[src/rtl/reorder_buffer.sv]
// In-order retirement buffer: dual dispatch, dual completion, dual commit with freed-register mask.
// Latency: done set at edge T -> commit outputs valid after edge T+1; dispatch_ready is registered.
// Backpressure: dispatch_ready drops when fewer than 2 entries remain; valids presented while low are ignored.
module reorder_buffer #(
  parameter int ROB_DEPTH              = 16,
  parameter int NUM_PHYSICAL_REGISTERS = 64,
  localparam int IW = $clog2(ROB_DEPTH),
  localparam int CW = IW + 1
) (
  input  logic                              clk,
  input  logic                              reset,
  input  logic                              flush,
  input  logic                              dispatch1_valid,
  input  logic [4:0]                        dispatch1_rd,
  input  logic [5:0]                        dispatch1_p_rd,
  input  logic [5:0]                        dispatch1_p_old_rd,
  input  logic                              dispatch2_valid,
  input  logic [4:0]                        dispatch2_rd,
  input  logic [5:0]                        dispatch2_p_rd,
  input  logic [5:0]                        dispatch2_p_old_rd,
  output logic                              dispatch_ready,
  output logic [IW-1:0]                     dispatch1_rob_idx,
  output logic [IW-1:0]                     dispatch2_rob_idx,
  input  logic                              complete1_valid,
  input  logic [IW-1:0]                     complete1_rob_idx,
  input  logic                              complete2_valid,
  input  logic [IW-1:0]                     complete2_rob_idx,
  output logic                              commit1_valid,
  output logic [4:0]                        commit1_rd,
  output logic [5:0]                        commit1_p_rd,
  output logic [5:0]                        commit1_p_old_rd,
  output logic                              commit2_valid,
  output logic [4:0]                        commit2_rd,
  output logic [5:0]                        commit2_p_rd,
  output logic [5:0]                        commit2_p_old_rd,
  output logic [NUM_PHYSICAL_REGISTERS-1:0] freed_mask,
  output logic [CW-1:0]                     count
);

  localparam logic [CW-1:0] READY_MAX = CW'(ROB_DEPTH - 2);

  logic [IW-1:0] head, tail;
  logic          ent_vld      [ROB_DEPTH];
  logic          ent_done     [ROB_DEPTH];
  logic [4:0]    ent_rd       [ROB_DEPTH];
  logic [5:0]    ent_p_rd     [ROB_DEPTH];
  logic [5:0]    ent_p_old_rd [ROB_DEPTH];

  logic [IW-1:0] head_nx1, tail_nx1;
  logic          acc1, acc2, ret1, ret2;
  logic [1:0]    num_acc, num_ret;
  logic [CW-1:0] count_nxt;
  logic [NUM_PHYSICAL_REGISTERS-1:0] freed_nxt;

  // Slot assignment, retire decision on start-of-cycle state, and occupancy bookkeeping.
  always_comb begin
    head_nx1          = head + IW'(1);
    tail_nx1          = tail + IW'(1);
    acc1              = dispatch_ready & dispatch1_valid;
    acc2              = dispatch_ready & dispatch2_valid;
    // A lone instr2 packs into the tail slot so allocation stays contiguous.
    dispatch1_rob_idx = tail;
    dispatch2_rob_idx = dispatch1_valid ? tail_nx1 : tail;
    ret1              = ent_vld[head] & ent_done[head];
    ret2              = ret1 & ent_vld[head_nx1] & ent_done[head_nx1];
    num_acc           = {1'b0, acc1} + {1'b0, acc2};
    num_ret           = {1'b0, ret1} + {1'b0, ret2};
    count_nxt         = count + CW'(num_acc) - CW'(num_ret);
    freed_nxt         = '0;
    // rd=0 never owned a physical register, so nothing is released for it.
    if (ret1 && ent_rd[head] != 5'd0)     freed_nxt[ent_p_old_rd[head]]     = 1'b1;
    if (ret2 && ent_rd[head_nx1] != 5'd0) freed_nxt[ent_p_old_rd[head_nx1]] = 1'b1;
  end

  // Entry array, pointers, occupancy and registered commit outputs; reset and flush both empty the buffer.
  always_ff @(posedge clk) begin
    if (reset || flush) begin
      for (int i = 0; i < ROB_DEPTH; i++) begin
        ent_vld[i]  <= 1'b0;
        ent_done[i] <= 1'b0;
      end
      head             <= '0;
      tail             <= '0;
      count            <= '0;
      dispatch_ready   <= 1'b1;
      commit1_valid    <= 1'b0;
      commit1_rd       <= '0;
      commit1_p_rd     <= '0;
      commit1_p_old_rd <= '0;
      commit2_valid    <= 1'b0;
      commit2_rd       <= '0;
      commit2_p_rd     <= '0;
      commit2_p_old_rd <= '0;
      freed_mask       <= '0;
    end else begin
      // Completions only mark entries that are currently occupied.
      if (complete1_valid && ent_vld[complete1_rob_idx]) ent_done[complete1_rob_idx] <= 1'b1;
      if (complete2_valid && ent_vld[complete2_rob_idx]) ent_done[complete2_rob_idx] <= 1'b1;
      if (ret1) begin
        ent_vld[head]  <= 1'b0;
        ent_done[head] <= 1'b0;
      end
      if (ret2) begin
        ent_vld[head_nx1]  <= 1'b0;
        ent_done[head_nx1] <= 1'b0;
      end
      if (acc1) begin
        ent_vld[dispatch1_rob_idx]      <= 1'b1;
        ent_done[dispatch1_rob_idx]     <= 1'b0;
        ent_rd[dispatch1_rob_idx]       <= dispatch1_rd;
        ent_p_rd[dispatch1_rob_idx]     <= dispatch1_p_rd;
        ent_p_old_rd[dispatch1_rob_idx] <= dispatch1_p_old_rd;
      end
      if (acc2) begin
        ent_vld[dispatch2_rob_idx]      <= 1'b1;
        ent_done[dispatch2_rob_idx]     <= 1'b0;
        ent_rd[dispatch2_rob_idx]       <= dispatch2_rd;
        ent_p_rd[dispatch2_rob_idx]     <= dispatch2_p_rd;
        ent_p_old_rd[dispatch2_rob_idx] <= dispatch2_p_old_rd;
      end
      head             <= head + IW'(num_ret);
      tail             <= tail + IW'(num_acc);
      count            <= count_nxt;
      dispatch_ready   <= (count_nxt <= READY_MAX);
      commit1_valid    <= ret1;
      commit1_rd       <= ret1 ? ent_rd[head]       : 5'd0;
      commit1_p_rd     <= ret1 ? ent_p_rd[head]     : 6'd0;
      commit1_p_old_rd <= ret1 ? ent_p_old_rd[head] : 6'd0;
      commit2_valid    <= ret2;
      commit2_rd       <= ret2 ? ent_rd[head_nx1]       : 5'd0;
      commit2_p_rd     <= ret2 ? ent_p_rd[head_nx1]     : 6'd0;
      commit2_p_old_rd <= ret2 ? ent_p_old_rd[head_nx1] : 6'd0;
      freed_mask       <= freed_nxt;
    end
  end

endmodule
[config.mk]
export PLATFORM = ihp-sg13g2
export DESIGN_NAME = reorder_buffer
export DESIGN_NICKNAME = d
export VERILOG_FILES = /design/src/rtl/reorder_buffer.sv
export SDC_FILE = /design/constraint.sdc
export NUM_CORES = 1
export LEC_CHECK = 0
export BUFFER_PORTS_ARGS = -buffer_cell sg13g2_buf_2
export CORE_ASPECT_RATIO = 1.1
export CORE_UTILIZATION = 60
export CTS_CLUSTER_DIAMETER = 50
export DETAILED_ROUTE_END_ITERATION = 12
export PLACE_DENSITY_LB_ADDON = 0.3
export SLEW_MARGIN = 15
export SYNTH_ARGS = -nofsm -noshare
export SYNTH_HDL_FRONTEND = slang
export SYNTH_SLANG_ARGS = --single-unit
[constraint.sdc]
create_clock -name clk -period 2.47 [get_ports clk]
set_input_delay 0.1235 -clock clk [delete_from_list [all_inputs] [get_ports clk]]
set_output_delay 0.1235 -clock clk [all_outputs]
set_load 0.1 [all_outputs]
Word level (Yosys, flattened, before mapping). Memories as Yosys holds them, arrays and structs flattened. A register that Yosys moved wholly into a read port is not among the register bits. Index checks and enable logic that the tools add are counted. Widths: inputs -> output; s select.

Add/sub/neg operators: 8. Multiply operators: 0. Div/mod/pow operators: 0. $lt $le $gt $ge: 5. Eq/ne operators: 0. Shift-type cells: 0. Mux-type cells: 61. Bitwise logic cells: 8. Reductions and logical operators: 21.

Operator list (number): $mux 64 (2); $or 64x64->64 (1); $mux 4 (15); $mux 1 (42); $lt 6x7->1 const B (2); $demux 1 s6 (2); $ge 6x1->1 const B (2); $reduce_bool 5->1 (2); $reduce_or 1->1 (10); $add 4x1->4 const B (2); $add 4x2->4 (2); $logic_and 1x1->1 (6); $add 5x2->5 (1); $and 1x1->1 (5); $le 5x4->1 const B (1); $sub 5x2->5 (1); $add 1x1->2 (2); $reduce_or 2->1 (2); $not 1->1 (2); $logic_or 1x1->1 (1).

Register bits: 102. Latch bits: 0. RAM bits: 304. Memory bits (read-only): 0. Output and inout port bits: 114. Word-level logic and storage cells: 119. Memories: 5.

Memory list: ent_p_old_rd (words 16, width 6, read ports 2, clocked after Yosys merged registers in 1, write ports 2, RTL line 47) `logic [5:0] ent_p_old_rd [ROB_DEPTH];`; ent_p_rd (words 16, width 6, read ports 2, clocked after Yosys merged registers in 2, write ports 2, RTL line 46) `logic [5:0] ent_p_rd [ROB_DEPTH];`; ent_rd (words 16, width 5, read ports 2, clocked after Yosys merged registers in 1, write ports 2, RTL line 45) `logic [4:0] ent_rd [ROB_DEPTH];`; ent_done (words 16, width 1, read ports 2, clocked after Yosys merged registers in 1, write ports 16, RTL line 44) `logic ent_done [ROB_DEPTH];`; ent_vld (words 16, width 1, read ports 4, clocked after Yosys merged registers in 1, write ports 16, RTL line 43) `logic ent_vld [ROB_DEPTH];`.

Logic depth before layout (Yosys ltp). Gate-level depths: netlist of run 1. An unclocked memory read counts as a cell.

Word-level depth: 9. Depth in mapped cells: 15. Mapped depth without buffers: 9.

Worst setup path before layout of run 1. OpenSTA, ideal clock, no wires.

Path type: register to register. Start point: reg tail[0] (netlist: dispatch1_rob_idx[0]). End point: mem ent_p_old_rd[13][0]. Library setup time: 0.122 ns. Arrival time: 2.387 ns. Data required time: 2.348 ns. Slack: -0.039 ns. Cell stages (with the launch flop): 12. Buffers on the path: 4. Cells stage by stage: dfrbpq_1 buf_2 xor2_1 and4_1 nor2b_1 and3_1 buf_2 nor2_1 buf_2 buf_2 nand2_1 nand2_1.

RTL lines: start, declared (RTL line 42) `logic [IW-1:0] head, tail;`; start signal, assigned (RTL line 122) `tail <= tail + IW'(num_acc);`; end, declared (RTL line 47).

Worst setup path in the final report of run 1.
Start point: reg head[1]. End point: reg freed_mask[21].

Longest elaborated chain between the ends: 8.

Ends and longest elaborated chain: start, declared (RTL line 42); start signal, assigned (RTL line 121) `head <= head + IW'(num_ret);`; $add 4x1->4 (*) (RTL line 57) `head_nx1 = head + IW'(1);`; $mem_v2 16x6; $lt 6x7->1 (implied by the code) / $ge 6x1->1 (equally long branches) (RTL line 72) `if (ret2 && ent_rd[head_nx1] != 5'd0) freed_nxt[ent_p_old_rd[head_nx1]] = 1'b1;`; $logic_and 1x1->1 (implied by the code) (RTL line 72); $mux 1 (implied by the code) (RTL line 72); $demux 1 s6 (RTL line 72); $or 64x64->64 (no source line); $mux 64 (*) (RTL line 72); end signal, assigned (RTL line 133) `freed_mask <= freed_nxt;`; end, declared (RTL line 36) `output logic [NUM_PHYSICAL_REGISTERS-1:0] freed_mask,`.

Every way passes the cells marked *; elsewhere a longest branch is shown, timed or not. A chain may end at the register's enable or synchronous reset.

==> flow_metrics.env, run 1 <==
export IMPL_fin_skew_ns=0.0158
export IMPL_synthDistinctLibCells=36
export IMPL_clkSlewWorstSetupHoldPaths_ns=0.02
export IMPL_fmax_mhz=423
export IMPL_final_cells=3105
export IMPL_syn_inst=2417
export IMPL_fin_area_um2=51600
export IMPL_dr_total_vias=21900
export IMPL_mostFrequentLayoutCell="nand2_1"
export IMPL_viasPerCell=7.04
export IMPL_cts_buffers=76
export IMPL_drive_above_1_share_pct=10.6
export IMPL_reg2regPathDepth=13
export IMPL_fillers=3031
export IMPL_placed_cells=2985
export IMPL_mostFrequentLayoutCells="nand2_1 (624), tiehi (418), dfrbpq_1 (417)"
export IMPL_arrival_ns=2.56
export IMPL_final_hold_violation_count=0
export IMPL_io_pins=163
export IMPL_drv_fanout=1
export IMPL_setup_tns_ns=0
export IMPL_p_leak_nw=1590
export IMPL_worstHoldPathType="input port to flip-flop"
export IMPL_synthXorXnorAreaFrac_pct=0.772
export IMPL_dr_pass1_iters=5
export IMPL_whs_endpoint="ent_rd[5][1]"
export IMPL_cts_max_path_buffers=3
export IMPL_gp_congestion=0.556
export IMPL_drv_cap=0
export IMPL_violations="max-fanout violations"
export IMPL_drt_iter0_markers=2337
export IMPL_drv_slew=0
export IMPL_synth_mux_area_share_pct=15.2
export IMPL_ys_seq_area_share_pct=47.4
export IMPL_holdWs_ns=0.0376
export IMPL_ir_drop_v=0.0166
export IMPL_netlist_area_um2=43300
export IMPL_power_total_w=0.0186
export IMPL_initial_utilization_pct=60.6
export IMPL_synth_compound_area_share_pct=11.5
export IMPL_core_area_um2=71400
export IMPL_hp_start="dispatch1_rd[1]"
export IMPL_finalCriticalPeriod_ns=2.36
export IMPL_cp_end_kind="flip-flop"
export IMPL_p_per_area_nw_per_um2=361
export IMPL_startpoint_type="flip-flop"
export IMPL_drc=0
export IMPL_grt_usage_pct=16.3
export IMPL_grt_max_degree=17
export IMPL_insertedDiodeCount=0
export IMPL_cp_max_fo=8
export IMPL_setup_viol=0
export IMPL_r2r_slack_ns=0.11
export IMPL_overflow=0
export IMPL_slew_headroom_pct=81.7
export IMPL_num_nets_final=3130
export IMPL_yosys_area_share_simple_pct=18.1
export IMPL_postRouteAntennaNets=0
export IMPL_wirelength_mm=117
export IMPL_rows=74
export IMPL_grt_pass1_wl_mm=169
export IMPL_die_area_um2=92100
export IMPL_min_period_over_period_pct=95.7
export IMPL_placed_cell_area_um2=47300
export IMPL_yosys_warnings=1
export IMPL_clkSinkCount=418
export IMPL_critPathKind="flip-flop to flip-flop"
export IMPL_htree_levels=4
export IMPL_avgSynthCellArea_um2=17.9
export IMPL_cts_root_buffer="buf_16"
export IMPL_synth_comb_area_leader="simple AND/OR/NAND/NOR gates"
export IMPL_tightest_slew_ns=0.459
export IMPL_portBuffers=162
export IMPL_nWellTaps=0
export IMPL_antenna_found_initial=0
export IMPL_cp_required_ns=2.67
export IMPL_holdPathStages=3
export IMPL_syn_to_final_growth_pct=19.3
export IMPL_clk_latency_ns=0.32
export IMPL_wl_per_cell_um=37.7
export IMPL_ys_ff_latch=418
export IMPL_grt_pass1_vias=20900
export IMPL_timing_rr_end="freed_mask[21]"
export IMPL_cts_tree="done"
export IMPL_die_y_um=317
export IMPL_dp_hpwl_mm=86.9
export IMPL_status="finished, violations left"
export IMPL_die_x_um=291
export IMPL_r2r_start="head[1]"
report_power, final:
group          internal [W]  switching, W
combinational      0.000542      0.000753
clock               0.00510       0.00233
sequential          0.00967      0.000207
total                0.0153       0.00329
Yosys cell counts, drive strengths merged:
cell type  instances  area share (%)
or2               10            0.21
nand2b            23            0.48
nand4              3           0.076
nor2b             32            0.67
nand2            624              10
nor2             118             2.0
inv               19            0.24
and2              96             2.0
or3                1           0.034
a21oi             28            0.59
or4                2           0.067
tiehi              1           0.017
and3               8            0.23
a21o              65             1.9
xor2              11            0.37
dfrbpq           418              47
nor4              21            0.53
nor3              18            0.39
buf              325             6.9
mux4             158              14
a22oi            283             7.1
a221oi            24            0.81
nand3             21            0.44
mux2              30             1.3
xnor2             12            0.40
nand3b            11            0.32
o21ai             51             1.1
and4               4            0.14
worst max-delay path, stage by stage (launching register included):
cell	delay, ns
dfrbpq_1	0.25
buf_8	0.13
buf_1	0.19
buf_8	0.15
mux4_1	0.16
a22oi_1	0.09
a22oi_1	0.22
buf_1	0.20
o21ai_1	0.11
buf_1	0.16
nor2_1	0.14
and2_1	0.23
and2_1	0.14
a21o_1	0.07
cells by family (layout without fill, tap and decap cells):
logic type      Yosys count  count (layout)
flops                   418             418
simple gates            992             992
other cells               1             418
xor+xnor                 23              23
compound gates          451             451
mux                     188             188
buf+inv                 344             615
sequential cells by signal, indices dropped and copies added (netlist names):
register,cells
commit2_p_rd,6
ent_done,16
dispatch1_rob_idx,4
commit1_rd,5
dispatch_ready,1
ent_p_old_rd,96
commit1_p_old_rd,6
ent_p_rd,96
ent_vld,16
commit2_valid,1
count,5
commit1_valid,1
head,4
commit2_p_old_rd,6
freed_mask,64
commit1_p_rd,6
commit2_rd,5
ent_rd,80
cell type report:
cell class	instances	area, µm²	area share (%)
Clock buffer	90	3930	7.62
Multi-Input combinational cell	1654	19700	38.2
Clock inverter	12	81.6	0.158
Inverter	19	103	0.200
Timing Repair Buffer	494	4250	8.24
Sequential cell	418	20500	39.7
Tie cell	418	3030	5.88
layer usage:
layer	wire length (µm)	track usage, %	share of wire, %
Metal5	716	0.134	0.61
Metal4	15300	3.57	13
Metal3	48600	23.9	42
Metal2	52500	39.5	45
metrics by stage:
stage                     worst slack [ns]  util (%)
after floorplan                      0.138         -
after global placement              0.0317      66.2
after detailed placement          -0.00755      66.2
after CTS                           0.0432      72.2
after global routing              -0.00146      72.2
final                                0.107      72.2
what timing repair did:
action                     in CTS  in global routing
hold endpoints to repair       13                  0
hold buffers                   14                  0
setup buffers                   1                  3
pin swaps                       1                  1
setup endpoints to repair       1                 59
gates resized for setup         0                 11
worst max path at each step:
stage / startpoint / to / slack [ns] / cells after the start
global placement: head[1] / freed_mask[16] / 0.03 / 10
global route: head[0] / freed_mask[10] / -0.001 / 9
floorplan: dispatch1_rob_idx[0] / ent_p_old_rd[13][0] / 0.14 / 11
finish: head[1] / freed_mask[21] / 0.11 / 13
CTS: head[1] / dispatch_ready / 0.04 / 10
detailed placement: head[1] / freed_mask[21] / -0.008 / 10
Power figures use the tool's default switching activity.
==> inputs of run 2 (changes only) <==
- PLACE_DENSITY_LB_ADDON: 0.3 -> 0.12
- SKIP_LAST_GASP: unset -> 1
==> run 2 against run 1 <==
  * Cell area up 0.72%
  * Clock skew fell by 0.0066 ns
  * Clock power up 2%
  * Combinational power is essentially flat
  * Critical path type unchanged
  * Final cell count rose by 1.1%
  * Critical endpoint unchanged
  * Largest power group unchanged
  * Non-clock buffer count up 28
  * Utilization up 0.52 points
  * Count of clock-buffer cells in the layout up 2
  * The flow still finishes with violations (max-fanout violations)
  * Die area is the same
==> flow_metrics.env, run 2 (synthesis gave the netlist of run 1 again) <==
export IMPL_status="finished, violations left"
export IMPL_violations="max-fanout violations"
export IMPL_reg2regPathDepth=10
export IMPL_cts_buffers=79
export IMPL_postRouteAntennaNets=0
export IMPL_drv_cap=0
export IMPL_startpoint_type="flip-flop"
export IMPL_r2r_slack_ns=0.12
export IMPL_gp_congestion=0.512
export IMPL_critical_path_most_common_cell="buf_2"
export IMPL_tightest_slew_ns=0.846
export IMPL_insertedDiodeCount=0
export IMPL_regArea_um2=20500
export IMPL_final_hold_violation_count=0
export IMPL_fmax_mhz=426
export IMPL_hp_start="dispatch2_p_old_rd[1]"
export IMPL_drive_above_1_share_pct=10.3
export IMPL_die_area_um2=92100
export IMPL_worstHoldPathType="input port to flip-flop"
export IMPL_placed_cell_area_um2=47500
export IMPL_cp_slowest_cell="nor2_1"
export IMPL_cts_root_buffer="buf_16"
export IMPL_crit_chain="buf_8 -> buf_2 -> buf_2 -> buf_2 -> mux4_1 -> mux4_1 -> inv_1 -> nand3_1 -> nor2_1 -> a21o_1"
export IMPL_grt_pass1_vias=20600
export IMPL_p_per_area_nw_per_um2=362
export IMPL_fin_area_um2=52000
export IMPL_critPathKind="flip-flop to flip-flop"
export IMPL_die_x_um=291
export IMPL_r2r_start="head[1]"
export IMPL_p_leak_nw=1570
export IMPL_rsz0062_at_grt="yes"
export IMPL_clkSlewWorstSetupHoldPaths_ns=0.03
export IMPL_dr_pass1_iters=5
export IMPL_mostFrequentLayoutCell="nand2_1"
export IMPL_antenna_found_initial=0
export IMPL_cp_required_ns=2.67
export IMPL_die_y_um=317
export IMPL_syn_to_final_growth_pct=20.1
export IMPL_clkSinkCount=418
export IMPL_drv_slew=0
export IMPL_cp_end_kind="flip-flop"
export IMPL_nWellTaps=0
export IMPL_rows=74
export IMPL_cts_tree="done"
export IMPL_mostFrequentLayoutCells="nand2_1 (624), tiehi (418), dfrbpq_1 (417)"
export IMPL_overflow=0
export IMPL_drv_fanout=1
export IMPL_holdWs_ns=0.0329
export IMPL_io_pins=163
export IMPL_setup_viol=0
export IMPL_fin_skew_ns=0.00916
export IMPL_whs_endpoint="ent_p_old_rd[0][1]"
export IMPL_finalCriticalPeriod_ns=2.35
export IMPL_ir_drop_v=0.0184
export IMPL_dr_total_vias=21500
export IMPL_arrival_ns=2.54
export IMPL_htree_levels=4
export IMPL_wirelength_mm=117
export IMPL_viasPerCell=6.86
export IMPL_grt_max_degree=17
export IMPL_path_delay_family="buffers and inverters"
export IMPL_fillers=3067
export IMPL_wl_per_cell_um=37.1
export IMPL_top_regs="ent_p_old_rd x96, ent_p_rd x96, ent_rd x80"
export IMPL_drc=0
export IMPL_min_period_over_period_pct=95.0
export IMPL_timing_rr_end="freed_mask[21]"
export IMPL_slew_headroom_pct=66.2
export IMPL_cp_max_fo=8
export IMPL_path_buf_inv=5
export IMPL_clk_latency_ns=0.32
export IMPL_cts_max_path_buffers=3
export IMPL_dp_hpwl_mm=87.1
export IMPL_core_area_um2=71400
export IMPL_multi_input_area_um2=19700
export IMPL_portBuffers=162
export IMPL_holdPathStages=3
export IMPL_cp_depth=10
export IMPL_num_nets_final=3161
export IMPL_grt_usage_pct=16.3
export IMPL_critPathMaxStageDelay_ns=0.32
export IMPL_grt_pass1_wl_mm=167
export IMPL_initial_utilization_pct=60.6
export IMPL_drt_iter0_markers=2021
-- run 2: worst reg2reg max path: stages, from the launching register on --
cell	delay, ns
dfrbpq_1	0.20
buf_8	0.11
buf_2	0.18
buf_2	0.22
buf_2	0.19
mux4_1	0.26
mux4_1	0.27
inv_1	0.08
nand3_1	0.21
nor2_1	0.32
a21o_1	0.18
-- run 2: through the flow --
step,utilization (%),total power [W],TNS [ns],cells,worst slack (ns)
3_3_place_gp,66.4,0.0111,0,3006,0.144
6_report,72.7,0.0188,0,3140,0.123
2_1_floorplan,-,0.0108,0,2834,0.138
3_5_place_dp,66.4,0.0112,0,3006,0.0899
5_1_grt,72.7,0.0191,-0.0414,3140,-0.0104
4_1_cts,72.7,0.0187,0,3132,0.0375
-- run 2: repair_timing --
item / in CTS / in global routing
setup buffers: 0 / 8
hold buffers: 17 / 0
setup endpoints to repair: 0 / 72
gates resized for setup: 0 / 1
endpoints found under the hold margin: 15 / 0
-- run 2: final cells by class --
| type | instances | share of cell area (%) |
|---|---|---|
| sequential | 418 | 39.4 |
| multi-input combinational | 1654 | 37.9 |
| timing repair buffer | 522 | 8.64 |
| clock buffer | 92 | 7.78 |
| tie | 418 | 5.84 |
| clock inverter | 17 | 0.230 |
| inverter | 19 | 0.199 |
-- run 2: worst max-delay path by stage --
stage	start	to	slack [ns]
2_1_floorplan	dispatch1_rob_idx[0]	ent_p_old_rd[13][0]	0.14
3_3_place_gp	head[1]	freed_mask[56]	0.14
3_5_place_dp	head[1]	freed_mask[56]	0.09
4_1_cts	head[1]	freed_mask[37]	0.04
5_1_grt	head[1]	freed_mask[18]	-0.01
6_report	head[1]	freed_mask[21]	0.12
-- run 2: per-layer routing --
metal / routed length, µm / track usage [%] / vias to the layer above
Metal5: 1050 / 0.246 / -
Metal4: 10200 / 1.63 / 81
Metal3: 52200 / 26.0 / 1288
Metal2: 53100 / 38.7 / 10200
Metal1: - / - / 9974
-- run 2: report_power, final --
part,internal (W),switching (W),total [W]
sequential,0.00967,0.000213,0.00988
combinational,0.000555,0.000733,0.00129
clock,0.00526,0.00236,0.00762
total,0.0155,0.00330,0.0188
==> inputs of run 3 (changes only) <==
- MAX_ROUTING_LAYER: unset -> Metal4
==> run 3 against run 2 <==
  * The flow still finishes with violations (max-fanout violations)
  * Total power barely moved
  * Sequential share of layout area barely moved
  * Critical endpoint is now ent_rd[5][1]
  * Largest power group unchanged
  * Die area did not move
  * Critical path type unchanged
  * Critical path depth fell by 2
==> flow_metrics.env, run 3 (synthesis gave the netlist of run 1 again) <==
export IMPL_finalCriticalPeriod_ns=2.35
export IMPL_dp_hpwl_mm=87.1
export IMPL_p_per_area_nw_per_um2=361
export IMPL_antenna_found_initial=0
export IMPL_io_pins=163
export IMPL_drc=0
export IMPL_final_hold_violation_count=0
export IMPL_viasPerCell=6.89
export IMPL_wl_metal4_mm=9.68
export IMPL_rsz0062_at_grt="no"
export IMPL_crit_end="ent_rd[5][1]"
export IMPL_tightest_slew_ns=0.814
export IMPL_violations="max-fanout violations"
export IMPL_drv_slew=0
export IMPL_fin_area_um2=52000
export IMPL_p_leak_nw=1570
export IMPL_die_y_um=317
export IMPL_fillers=3059
export IMPL_rows=74
export IMPL_fin_util_pct=72.8
export IMPL_clkSinkCount=418
export IMPL_r2r_start="dispatch1_rob_idx[0]"
export IMPL_top_regs="ent_p_old_rd x96, ent_p_rd x96, ent_rd x80"
export IMPL_drv_fanout=1
export IMPL_crit_start="dispatch1_rob_idx[0]"
export IMPL_path_delay_family="simple AND/OR/NAND/NOR gates"
export IMPL_wl_metal2_mm=53.9
export IMPL_die_x_um=291
export IMPL_insertedDiodeCount=0
export IMPL_clkSlewWorstSetupHoldPaths_ns=0.02
export IMPL_cp_slowest_cell="dlygate4sd3_1"
export IMPL_grt_pass1_vias=20800
export IMPL_regArea_um2=20500
export IMPL_nWellTaps=0
export IMPL_mostFrequentLayoutCells="nand2_1 (624), tiehi (418), dfrbpq_1 (417)"
export IMPL_crit_chain="xor2_1 -> and4_1 -> nor2b_1 -> and2_1 -> buf_1 -> a22oi_1 -> dlygate4sd3_1 -> nand2_1"
export IMPL_drt_iter0_markers=2050
export IMPL_fin_skew_ns=0.00928
export IMPL_portBuffers=162
export IMPL_cts_root_buffer="buf_16"
export IMPL_p_switching_w=0.00330
export IMPL_htree_levels=4
export IMPL_setup_viol=0
export IMPL_fmax_mhz=426
export IMPL_cp_required_ns=2.66
export IMPL_cp_max_fo=8
export IMPL_combPwrFrac_pct=6.9
export IMPL_seq_power_share_pct=52.6
export IMPL_p_clk_share_pct=40.5
export IMPL_final_cells=3140
export IMPL_overflow=0
export IMPL_min_period_over_period_pct=95.1
export IMPL_dr_total_vias=21600
export IMPL_status="finished, violations left"
export IMPL_wl_metal3_mm=53.1
export IMPL_placed_cells=3006
export IMPL_cts_tree="done"
export IMPL_cts_max_path_buffers=3
export IMPL_slew_headroom_pct=67.5
export IMPL_wl_per_cell_um=37.2
export IMPL_r2r_slack_ns=0.12
export IMPL_critPathMaxStageDelay_ns=0.42
export IMPL_grt_max_degree=17
export IMPL_wirelength_mm=117
export IMPL_grt_pass1_wl_mm=169
export IMPL_grt_usage_pct=22.6
export IMPL_cp_end_kind="flip-flop"
export IMPL_postRouteAntennaNets=0
export IMPL_cp_depth=8
export IMPL_dr_pass1_iters=5
export IMPL_setup_tns_ns=0
export IMPL_multi_input_area_um2=19700
export IMPL_placed_cell_area_um2=47500
export IMPL_initial_utilization_pct=60.6
export IMPL_arrival_ns=2.54
export IMPL_drive_above_1_share_pct=10.4
export IMPL_num_nets_final=3161
export IMPL_startpoint_type="flip-flop"
export IMPL_ir_drop_v=0.0183
export IMPL_mostFrequentLayoutCell="nand2_1"
export IMPL_syn_to_final_growth_pct=20.2
export IMPL_timing_rr_end="ent_rd[5][1]"
export IMPL_cts_buffers=79
export IMPL_swShare_pct=17.6
export IMPL_drv_cap=0
export IMPL_p_int_w=0.0155
export IMPL_core_area_um2=71400
export IMPL_gp_congestion=0.633
export IMPL_die_area_um2=92100
export IMPL_reg2regPathDepth=8
export IMPL_critPathKind="flip-flop to flip-flop"
export IMPL_worstHoldPathType="input port to flip-flop"
export IMPL_path_buf_inv=2
export IMPL_clk_latency_ns=0.32
==> run 3: through the flow <==
step	power (W)	hold WS [ns]	worst slack, ns
floorplan	0.0108	0.265	0.138
global placement	0.0111	0.275	0.144
detailed placement	0.0112	0.280	0.0899
CTS	0.0187	0.00155	0.0375
global route	0.0191	0.00334	0.00274
finish	0.0188	0.0339	0.122
==> run 3: worst register-to-register path, delay by kind of cell (launching register included) <==
family | cells | stage delay, ns
AO/OA/AOI/OAI | 1 | 0.16
XOR/XNOR | 1 | 0.21
buffers and inverters | 2 | 0.79
flip-flops | 1 | 0.25
AND/OR/NAND/NOR | 4 | 0.82
==> run 3: worst min path at each step <==
stage | end | cells past startpoint | slack (ns) | from
after floorplan | ent_p_old_rd[7][3] | 2 | 0.26 | ent_p_old_rd[7][3]
after global placement | ent_p_rd[3][2] | 2 | 0.28 | ent_p_rd[3][2]
after detailed placement | ent_p_rd[11][2] | 2 | 0.28 | ent_p_rd[11][2]
after CTS | ent_p_old_rd[0][1] | 3 | 0.002 | dispatch2_p_old_rd[1]
after global routing | ent_p_old_rd[0][1] | 3 | 0.003 | dispatch2_p_old_rd[1]
final | ent_p_old_rd[1][0] | 3 | 0.03 | dispatch2_p_old_rd[0]
==> run 3: power by group through the flow <==
stage	Clock, W	Combinational (W)	Sequential (W)
2_1_floorplan	0	0.000903	0.00988
3_3_place_gp	0	0.00120	0.00993
3_5_place_dp	0	0.00123	0.00994
4_1_cts	0.00758	0.00125	0.00987
5_1_grt	0.00785	0.00140	0.00990
6_report	0.00762	0.00129	0.00988
==> run 3: what timing repair did <==
action,in CTS,in global routing
endpoints found under the hold margin,15,0
setup buffers,0,8
endpoints found under the setup margin,0,84
hold buffers,17,0
resized for setup,0,7
==> run 3: layout make-up <==
type                       instances  share of cell area [%]
clock buffer                      92                    7.78
sequential                       418                    39.4
multi-input combinational       1654                    37.9
timing repair buffer             522                    8.64
tie                              418                    5.84
inverter                          19                   0.199
clock inverter                    17                   0.230
==> run 3: routing by layer <==
layer | part of all wire, % | global-route usage (%)
Metal5 | 0 | -
Metal3 | 46 | 26.2
Metal2 | 46 | 39.6
Metal4 | 8.3 | 0.790
